===== src/rtl/cpu_types_pkg.sv =====
// Shared processor types: the 32-bit bus word and the memory arbiter state encoding.
package cpu_types_pkg;

  typedef logic [31:0] word_t;

  typedef enum logic [1:0] {
    IDLE = 2'd0,
    IACC = 2'd1,
    DACC = 2'd2
  } arb_state_t;

endpackage


===== src/rtl/mem_arbiter.sv =====
// Single-port RAM arbiter between instruction fetch and data load/store; data has priority,
// with a starvation guard that forces a fetch after STARVE_MAX consecutive data wins.
module mem_arbiter
  import cpu_types_pkg::*;
#(
  parameter int STARVE_MAX = 4,
  parameter int TIMEOUT    = 64
) (
  input  logic  CLK,
  input  logic  nRST,
  input  logic  iREN,
  input  word_t iaddr,
  output logic  iwait,
  output word_t iload,
  input  logic  dREN,
  input  logic  dWEN,
  input  word_t daddr,
  input  word_t dstore,
  output logic  dwait,
  output word_t dload,
  output logic  ramREN,
  output logic  ramWEN,
  output word_t ramaddr,
  output word_t ramstore,
  input  word_t ramload,
  input  logic  ramack,
  output logic  timeout_err
);

  arb_state_t r_state;
  arb_state_t w_next;
  logic [3:0] r_scount;
  logic [7:0] r_count;
  word_t      r_addr;
  word_t      r_store;
  logic       r_wen;
  logic       r_timeoutErr;

  logic w_dreq;
  logic w_starved;
  logic w_grantI;
  logic w_grantD;
  logic w_timeout;

  assign w_dreq    = dREN | dWEN;
  assign w_starved = iREN && (r_scount == 4'(STARVE_MAX));

  always_comb begin
    w_next    = r_state;
    w_grantI  = 1'b0;
    w_grantD  = 1'b0;
    w_timeout = 1'b0;
    case (r_state)
      IDLE: begin
        if (w_dreq && !w_starved) begin
          w_next   = DACC;
          w_grantD = 1'b1;
        end else if (iREN) begin
          w_next   = IACC;
          w_grantI = 1'b1;
        end
      end
      IACC, DACC: begin
        // An ack on the final allowed cycle still counts as a normal completion.
        if (ramack) begin
          w_next = IDLE;
        end else if (r_count == 8'(TIMEOUT - 1)) begin
          w_next    = IDLE;
          w_timeout = 1'b1;
        end
      end
      default: w_next = IDLE;
    endcase
  end

  always_ff @(posedge CLK) begin
    if (!nRST) begin
      r_state      <= IDLE;
      r_scount     <= '0;
      r_count      <= '0;
      r_addr       <= '0;
      r_store      <= '0;
      r_wen        <= 1'b0;
      r_timeoutErr <= 1'b0;
    end else begin
      r_state <= w_next;
      if (w_grantD) begin
        r_addr  <= daddr;
        r_store <= dstore;
        r_wen   <= dWEN;
        r_count <= '0;
      end else if (w_grantI) begin
        r_addr  <= iaddr;
        r_wen   <= 1'b0;
        r_count <= '0;
      end else if (r_state != IDLE) begin
        r_count <= r_count + 8'd1;
      end
      // Starvation count only moves while arbitrating in IDLE.
      if (r_state == IDLE) begin
        if (!iREN || w_grantI) begin
          r_scount <= '0;
        end else if (w_grantD && (r_scount != 4'(STARVE_MAX))) begin
          r_scount <= r_scount + 4'd1;
        end
      end
      if (w_timeout) begin
        r_timeoutErr <= 1'b1;
      end
    end
  end

  assign ramREN      = (r_state == IACC) || ((r_state == DACC) && !r_wen);
  assign ramWEN      = (r_state == DACC) && r_wen;
  assign ramaddr     = r_addr;
  assign ramstore    = r_store;
  assign iload       = ramload;
  assign dload       = ramload;
  assign iwait       = !((r_state == IACC) && ramack);
  assign dwait       = !((r_state == DACC) && ramack);
  assign timeout_err = r_timeoutErr;

endmodule


===== config.mk =====
export PLATFORM = asap7
export DESIGN_NAME = mem_arbiter
export DESIGN_NICKNAME = d
export VERILOG_FILES = /design/src/rtl/cpu_types_pkg.sv /design/src/rtl/mem_arbiter.sv
export SDC_FILE = /design/constraint.sdc
export NUM_CORES = 1
export LEC_CHECK = 0
export BUFFER_PORTS_ARGS = -buffer_cell BUFx2_ASAP7_75t_R
export CAP_MARGIN = 20
export CORE_MARGIN = 1
export CORE_UTILIZATION = 46
export CORNER = TC
export DETAILED_ROUTE_END_ITERATION = 10
export PLACE_DENSITY = 0.83
export SYNTH_ARGS = -nofsm -noshare
export SYNTH_HDL_FRONTEND = slang
export SYNTH_SLANG_ARGS = --single-unit

===== constraint.sdc =====
# times in ps, capacitances in fF
create_clock -name CLK -period 310 [get_ports CLK]
set_input_delay 93 -clock CLK [delete_from_list [all_inputs] [get_ports CLK]]
set_output_delay 93 -clock CLK [all_outputs]
set_load 2 [all_outputs]

== Word level (Yosys, flattened, before mapping) ==
Index checks and enable logic that the tools add are counted.
Widths: inputs -> output; s select.
Storage, ports and cells
  bits of input ports: 134
  output and inout port bits: 133
  bits in latches: 0
  RAM bits: 0
  bits in registers: 80
  word-level logic and storage cells: 59
  bits in read-only memories: 0
  memories: 0
Cells by class
  divide/modulo/power cells: 0
  add/sub/neg operators: 2
  mux-type cells: 19
  multiply operators: 0
  shift-type cells: 0
  equal/unequal tests: 7
  bitwise operators: 2
  reduce and logical (&&, ||, !) cells: 22
  magnitude comparators: 0
Operators with widths (number)
  $mux 32: 2
  $mux 1: 10
  $add 8x1->8 const B: 1
  $eq 8x6->1 const B: 1
  $mux 2: 4
  $mux 4: 2
  $logic_and 1x1->1: 7
  $ne 3x3->1 const B: 2
  $reduce_bool 2->1: 3
  $logic_not 1->1: 5
  $add 4x1->4 const B: 1
  $eq 4x3->1 const B: 1
  $ne 4x3->1 const B: 1
  $pmux 2 s2: 1
  $reduce_and 2->1: 2
  $reduce_or 3->1: 1
  $eq 2x1->1 const B: 1
  $eq 2x2->1 const B: 1
  $logic_not 2->1: 1
  $logic_or 1x1->1: 2
  $reduce_or 2->1: 1
  $not 1->1: 1
  $or 1x1->1: 1

== Longest topological paths before layout ==
Gate-level depths: netlist of run 1.
  word-level depth: 9
  depth in mapped cells: 7
  gate-level depth less buffers: 4

== Least setup slack after synthesis of run 1 ==
OpenSTA, ideal clock, no wires.
  path type: input -> register
  start point: input iREN
  end point: register r_addr[29], in the netlist ramaddr[29]
  buffers on the path: 2
  arrival: 237.0 ps
  required time: 289.6 ps
  cell stages on the path: 6
  setup slack: 52.5 ps
  setup time: 20.4 ps
  cell sequence: OR3x1 > AND3x1 > BUFx3 > BUFx2 > AND2x2 > AO221x1
On the way
  longest elaborated chain between the ends: 6
  elaborated cells on any way between the ends: 10
  those cells by class: 6 x mux; 4 x reduce/logical
RTL lines
  start, declared: RTL line mem_arbiter.sv:11  | input logic iREN,
  $logic_and 1x1->1: RTL line mem_arbiter.sv:46  | assign w_starved = iREN && (r_scount == 4'(STARVE_MAX));
  $logic_not 1->1: RTL line mem_arbiter.sv:55  | if (w_dreq && !w_starved) begin
  $logic_and 1x1->1: RTL line mem_arbiter.sv:55
  $mux 1: RTL line mem_arbiter.sv:55
  $mux 1: RTL line mem_arbiter.sv:53  | case (r_state)
  $mux 32 / $reduce_bool 2->1 (equally long branches)
  end signal, assigned: RTL line mem_arbiter.sv:88  | r_addr <= daddr;
  end signal, assigned: RTL line mem_arbiter.sv:93  | r_addr <= iaddr;
  end, declared: RTL line mem_arbiter.sv:34  | word_t r_addr;
Parallel ways exist; a longest one is shown, timed or not.
A chain may end at the register's enable or synchronous reset.

== Worst setup path after layout of run 1 ==
  start point: register r_state[1]
  end point: output ramREN
On the way
  longest elaborated chain between the ends: 3
  elaborated cells on any way between the ends: 4
  those cells by class: 2 x eq/ne; 2 x reduce/logical
RTL lines
  start, declared: RTL line mem_arbiter.sv:30  | arb_state_t r_state;
  start signal, assigned: RTL line mem_arbiter.sv:86  | r_state <= w_next;
  $eq 2x2->1: RTL line mem_arbiter.sv:113  | assign ramREN = (r_state == IACC) || ((r_state == DACC) && !r_wen);
  $logic_and 1x1->1: RTL line mem_arbiter.sv:113
  $logic_or 1x1->1 *: RTL line mem_arbiter.sv:113
  end, declared: RTL line mem_arbiter.sv:21  | output logic ramREN,
Every way passes the cells marked *; elsewhere a longest branch is shown, timed or not.

==> impl_metrics.json, run 1 <==
{
  "critical-path-max-stage-delay_ps": 69,
  "dr.pass1.iters": 4,
  "grt.m3_usage_pct": 14.0,
  "crit_path_start_kind": "flop",
  "dpl.cell_count": 637,
  "syn_inst": 472,
  "min_to": "timeout_err",
  "die_y_um": 13.2,
  "clk_pin_slew_worst_paths_ps": 25,
  "path_max_fanout": 4,
  "wl_per_cell_um": 1.88,
  "rows": 41,
  "min_from": "nRST",
  "h-tree-depth": 3,
  "fin_skew_ps": 3.88,
  "status": "completed",
  "clk_latency_ps": 64,
  "r2r-end": "ramstore[20]",
  "cts_max_path_buffers": 2,
  "cts_root_buffer": "BUFx4",
  "grt_pass1_vias": 4152,
  "ys_seq_area_share_pct": 40.6,
  "min_path_type": "in2reg",
  "path_class": "reg2out",
  "grt.total_usage_pct": 8.56,
  "reg2reg_from": "r_state[0]",
  "crit_family": "flip-flops",
  "postRouteAntennaNets": 0,
  "synth_cell_types": 27,
  "grt_max_degree": 65,
  "rrSetupSlack_ps": 13,
  "hold_viol_final": 0,
  "grt_overflow": 0,
  "most-common-layout-cells": "168 x BUFx2, 78 x DFFHQNx1, 70 x INVx1",
  "relSlewSlack_pct": 72.3,
  "hpwl_um": 921,
  "final_common_cell": "BUFx2",
  "numClockSinks": 80,
  "fmax_mhz": 3280,
  "place_area_um2": 66.2,
  "viasPerCell": 6.57,
  "drc": 0,
  "setup_slack_ps": 4.95,
  "end_kind": "primary output",
  "io_pins": 267,
  "powerDensity_nw_per_um2": 11600,
  "path_buf_inv": 2,
  "ys_ff_latch": 80,
  "final_nets": 704,
  "pre_cts_ws_ps": 20.8,
  "final_max_slew_viol_count": 0,
  "grt_pass1_wl_mm": 1.95,
  "grt_setup_unrepaired": "yes",
  "grt_use_m2_pct": 18.9,
  "critical_path_required_ps": 217,
  "synth-main-ff-cell": "DFFHQNx1",
  "postLayoutCellArea_um2": 68.8,
  "synth_warnings": 1,
  "r2r_cells": 6,
  "start_util_pct": 46.7,
  "ir_drop_v": 0.00706,
  "drive_gt1_share_pct": 55.8,
  "fp.dieW_um": 13.2,
  "via_count": 4318,
  "worstMarginPinSlew_ps": 88.5,
  "critPathSlowestCell": "DFFHQNx2",
  "cp_cell_sequence": "INVx2 -> AND3x1 -> AO21x1 -> BUFx3",
  "syn-num-nets": 606,
  "hold_depth": 3,
  "power.leakage_nw": 60.7,
  "async_reset_ff_share_pct": 0,
  "avgSynthCellArea_um2": 0.122,
  "area_growth_pct": 19.7,
  "stdcell_count": 657,
  "crit_arrival_ps": 212,
  "postCtsHoldBufs": 0,
  "gp_congestion": 0.536,
  "setup_violations": 0,
  "wl_mm": 1.24,
  "grt_most_used_layer": "M2",
  "syn_area_um2": 57.5,
  "final-seq-area_um2": 23.4,
  "cts_tree": "built",
  "io_buffers": 170,
  "drtIter0Drc": 132,
  "numCtsBuffers": 9,
  "dieArea_um2": 174,
  "diodes": 0,
  "max_cap_violations": 0,
  "use_m4_pct": 3.71,
  "multi_input_area_um2": 23.6,
  "core-area_um2": 123,
  "fin_crit_sh_pct": 98.4,
  "fillers": 653,
  "fin_crit_ps": 305
}
## metrics by stage
step / power [mW] / hold slack [ps] / util, % / setup TNS, ps
6_report: 0.798 / 57.1 / 55.8 / 0
5_1_grt: 0.823 / 51.8 / 55.8 / -3.83
4_1_cts: 0.801 / 54.7 / 55.6 / 0
3_5_place_dp: 0.586 / 67.6 / 53.8 / 0
3_3_place_gp: 0.583 / 67.9 / 53.8 / 0
2_1_floorplan: 0.542 / 64.8 / - / 0
## cells in the mapped netlist, drive strengths merged, types with 4 or more instances
cell type	count	area share, %
NAND2	8	1.2
OA21	4	0.71
OR2	35	5.3
OR4	4	0.71
AND2	37	5.6
AND3	44	6.7
AO221	32	8.1
INV	72	5.5
OR3	6	0.91
DFFHQN	80	41
BUF	95	13
OA211	37	7.5
## cell type report
cell class              count  area share, %
clock buffers              14           2.69
multi-input cells         225           34.4
well taps                  82           3.48
clock inverters             2          0.254
inverters                  72           4.62
flip-flops and latches     80           34.0
repair buffers            182           20.6
## power by group
| group | internal (mW) | switching, mW | leakage, nW |
|---|---|---|---|
| registers | 0.350 | 0.0106 | 18.1 |
| logic | 0.114 | 0.101 | 39.9 |
| clock network | 0.115 | 0.108 | 2.64 |
## kinds of logic (layout without fill, tap and decap cells)
family          Yosys count  count (layout)  synth area share (%)
simple gates            139             139                  21.6
xor+xnor                  4               4                  1.12
buf+inv                 167             270                  18.3
compound gates           82              82                  18.4
flops                    80              80                  40.6
## layer usage
layer / vias up / wire, um
M5: 33 / 133
M7: - / 0
M3: 305 / 502
M1: 1698 / -
M2: 2101 / 450
M4: 181 / 144
M6: 0 / 6
## how the worst max path moves through the flow
stage               startpoint      endpoint  slack (ps)  depth (start not counted)
floorplan                 iREN   ramaddr[29]          53                          6
global placement          dWEN  ramstore[20]          24                          6
detailed placement        dWEN  ramstore[20]          21                          6
CTS                 r_state[1]         dwait           2                          3
global route        r_state[1]        ramREN          -4                          4
finish              r_state[1]        ramREN           5                          4
## flip-flops by register name, summed over array words and instances (netlist names)
name and count:
r_scount 4, ramaddr 32, ramstore 32, r_count 8, r_wen 1, r_state 2
timeout_err 1
## repair_timing
item	4_1_cts	5_1_grt
gates resized for setup	3	5
setup buffers	2	2
setup endpoints to repair	4	2
pin swaps	0	0
cloned	0	0
## tightest hold or removal path, delay by kind of cell
family / cells / cell delay [ps]
AND/OR/NAND/NOR: 1 / 13
buffers and inverters: 2 / 30
(Power assumes the default switching activity.)
==> inputs of run 2 (changes only) <==
- PLACE_DENSITY: 0.83 -> 0.85
==> run 2 against run 1 <==
Hold slack better by 0.37 ps. First-iteration DRC count shrank 18%. Final cell count grew 0.46%. Core utilization up 0.45 points. Register-to-register slack improved by 19 ps. Design area rose by 0.81%. Clock skew rose by 0.33 ps. Power rose by 4.4%. Critical endpoint unchanged.
==> impl_metrics.json, run 2 (same netlist as run 1, synthesis figures left out) <==
{
  "relSlewSlack_pct": 75.9,
  "dr.pass1.iters": 4,
  "ir_drop_v": 0.00628,
  "status": "completed",
  "crit_path_start_kind": "flop",
  "max_cap_violations": 0,
  "total_power_uw": 833,
  "drtIter0Drc": 108,
  "pre_cts_ws_ps": 22.2,
  "postCtsHoldBufs": 0,
  "r2r_cells": 6,
  "core-area_um2": 123,
  "place_area_um2": 66.2,
  "hold_depth": 2,
  "viasPerCell": 6.62,
  "start_util_pct": 46.7,
  "grt_overflow": 0,
  "powerDensity_nw_per_um2": 12000,
  "area_growth_pct": 20.6,
  "io_pins": 267,
  "end_kind": "primary output",
  "most-common-layout-cells": "170 x BUFx2, 78 x DFFHQNx1, 71 x INVx1",
  "clk_latency_ps": 64,
  "grt_setup_unrepaired": "yes",
  "gp_congestion": 0.535,
  "setup_violations": 0,
  "final_common_cell": "BUFx2",
  "setup_slack_ps": 6.05,
  "dpl.cell_count": 638,
  "cts_max_path_buffers": 2,
  "fillers": 616,
  "cts_root_buffer": "BUFx4",
  "cts_tree": "built",
  "fin_crit_sh_pct": 98.0,
  "postLayoutCellArea_um2": 69.3,
  "h-tree-depth": 3,
  "stdcell_count": 660,
  "drc": 0,
  "crit_arrival_ps": 211,
  "fin_skew_ps": 4.21,
  "hold_viol_final": 0,
  "final_nets": 707,
  "fp.dieW_um": 13.2,
  "clk_pin_slew_worst_paths_ps": 25,
  "rrSetupSlack_ps": 31,
  "fin_crit_ps": 304,
  "finalSetupTns_ps": 0,
  "path_class": "reg2out",
  "dieArea_um2": 174,
  "grt.total_usage_pct": 8.40,
  "numClockSinks": 80,
  "grt_pass1_wl_mm": 1.92,
  "path_max_fanout": 4,
  "post-route-util_pct": 56.3,
  "hpwl_um": 929,
  "min_path_type": "in2reg",
  "grt_max_degree": 65,
  "critical_path_required_ps": 217,
  "postRouteAntennaNets": 0,
  "rows": 41,
  "drive_gt1_share_pct": 55.9,
  "fmax_mhz": 3290,
  "diodes": 0,
  "wl_mm": 1.21,
  "worstMarginPinSlew_ps": 77.2,
  "final_max_slew_viol_count": 0,
  "io_buffers": 170,
  "power.leakage_nw": 61.5,
  "via_count": 4367,
  "numCtsBuffers": 9,
  "grt_pass1_vias": 4108,
  "die_y_um": 13.2,
  "wl_per_cell_um": 1.83,
  "holdWs_ps": 57.5
}
-- run 2: cell count changes in the layout (fill, tap and decap cells not counted), moves of 2 or more --
cell / previous run / this run
BUFx3: 7 / 12
BUFx10: 4 / 2
BUFx2: 168 / 170
BUFx24: 1 / 3
BUFx6f: 6 / 4
-- run 2: layer usage --
| metal | GRT usage [%] | part of all wire [%] | routed length, um | vias to the layer above |
|---|---|---|---|---|
| M1 | - | - | - | 1704 |
| M2 | 17.3 | 35 | 425 | 2133 |
| M3 | 14.7 | 42 | 508 | 326 |
| M4 | 4.95 | 13 | 163 | 171 |
| M5 | 4.87 | 9.0 | 109 | 33 |
| M6 | 0.320 | 0.33 | 4 | 0 |
| M7 | 0 | 0 | 0 | - |
-- run 2: worst max-delay path: stages (launching register included) --
cell and delay, ps:
DFFHQNx2 69, INVx2 17, AND3x1 26, AO21x1 16, BUFx3 19
-- run 2: layout make-up --
cell class	count	area (um^2)	area share, %
clock buffers	15	2.35	3.39
multi-input cells	225	23.6	34.1
repair buffers	185	14.3	20.7
inverters	72	3.16	4.56
well taps	82	2.39	3.45
clock inverters	1	0.102	0.147
flip-flops and latches	80	23.4	33.7
-- run 2: timing repair --
action / 4_1_cts / 5_1_grt
gates resized for setup: 2 / 5
setup buffers: 3 / 3
endpoints found under the hold margin: 0 / 0
endpoints found under the setup margin: 4 / 3
pin swaps: 0 / 0
-- run 2: worst paths after layout --
path                from           end
max reg2reg   r_state[0]  ramstore[26]
min reg2reg  timeout_err   timeout_err
min                 dWEN         r_wen
max           r_state[1]        ramREN
-- run 2: where the power goes --
part | total, mW | switching [mW] | internal (mW)
logic | 0.215 | 0.100 | 0.114
clock network | 0.258 | 0.107 | 0.151
registers | 0.360 | 0.0105 | 0.350
total | 0.833 | 0.217 | 0.615
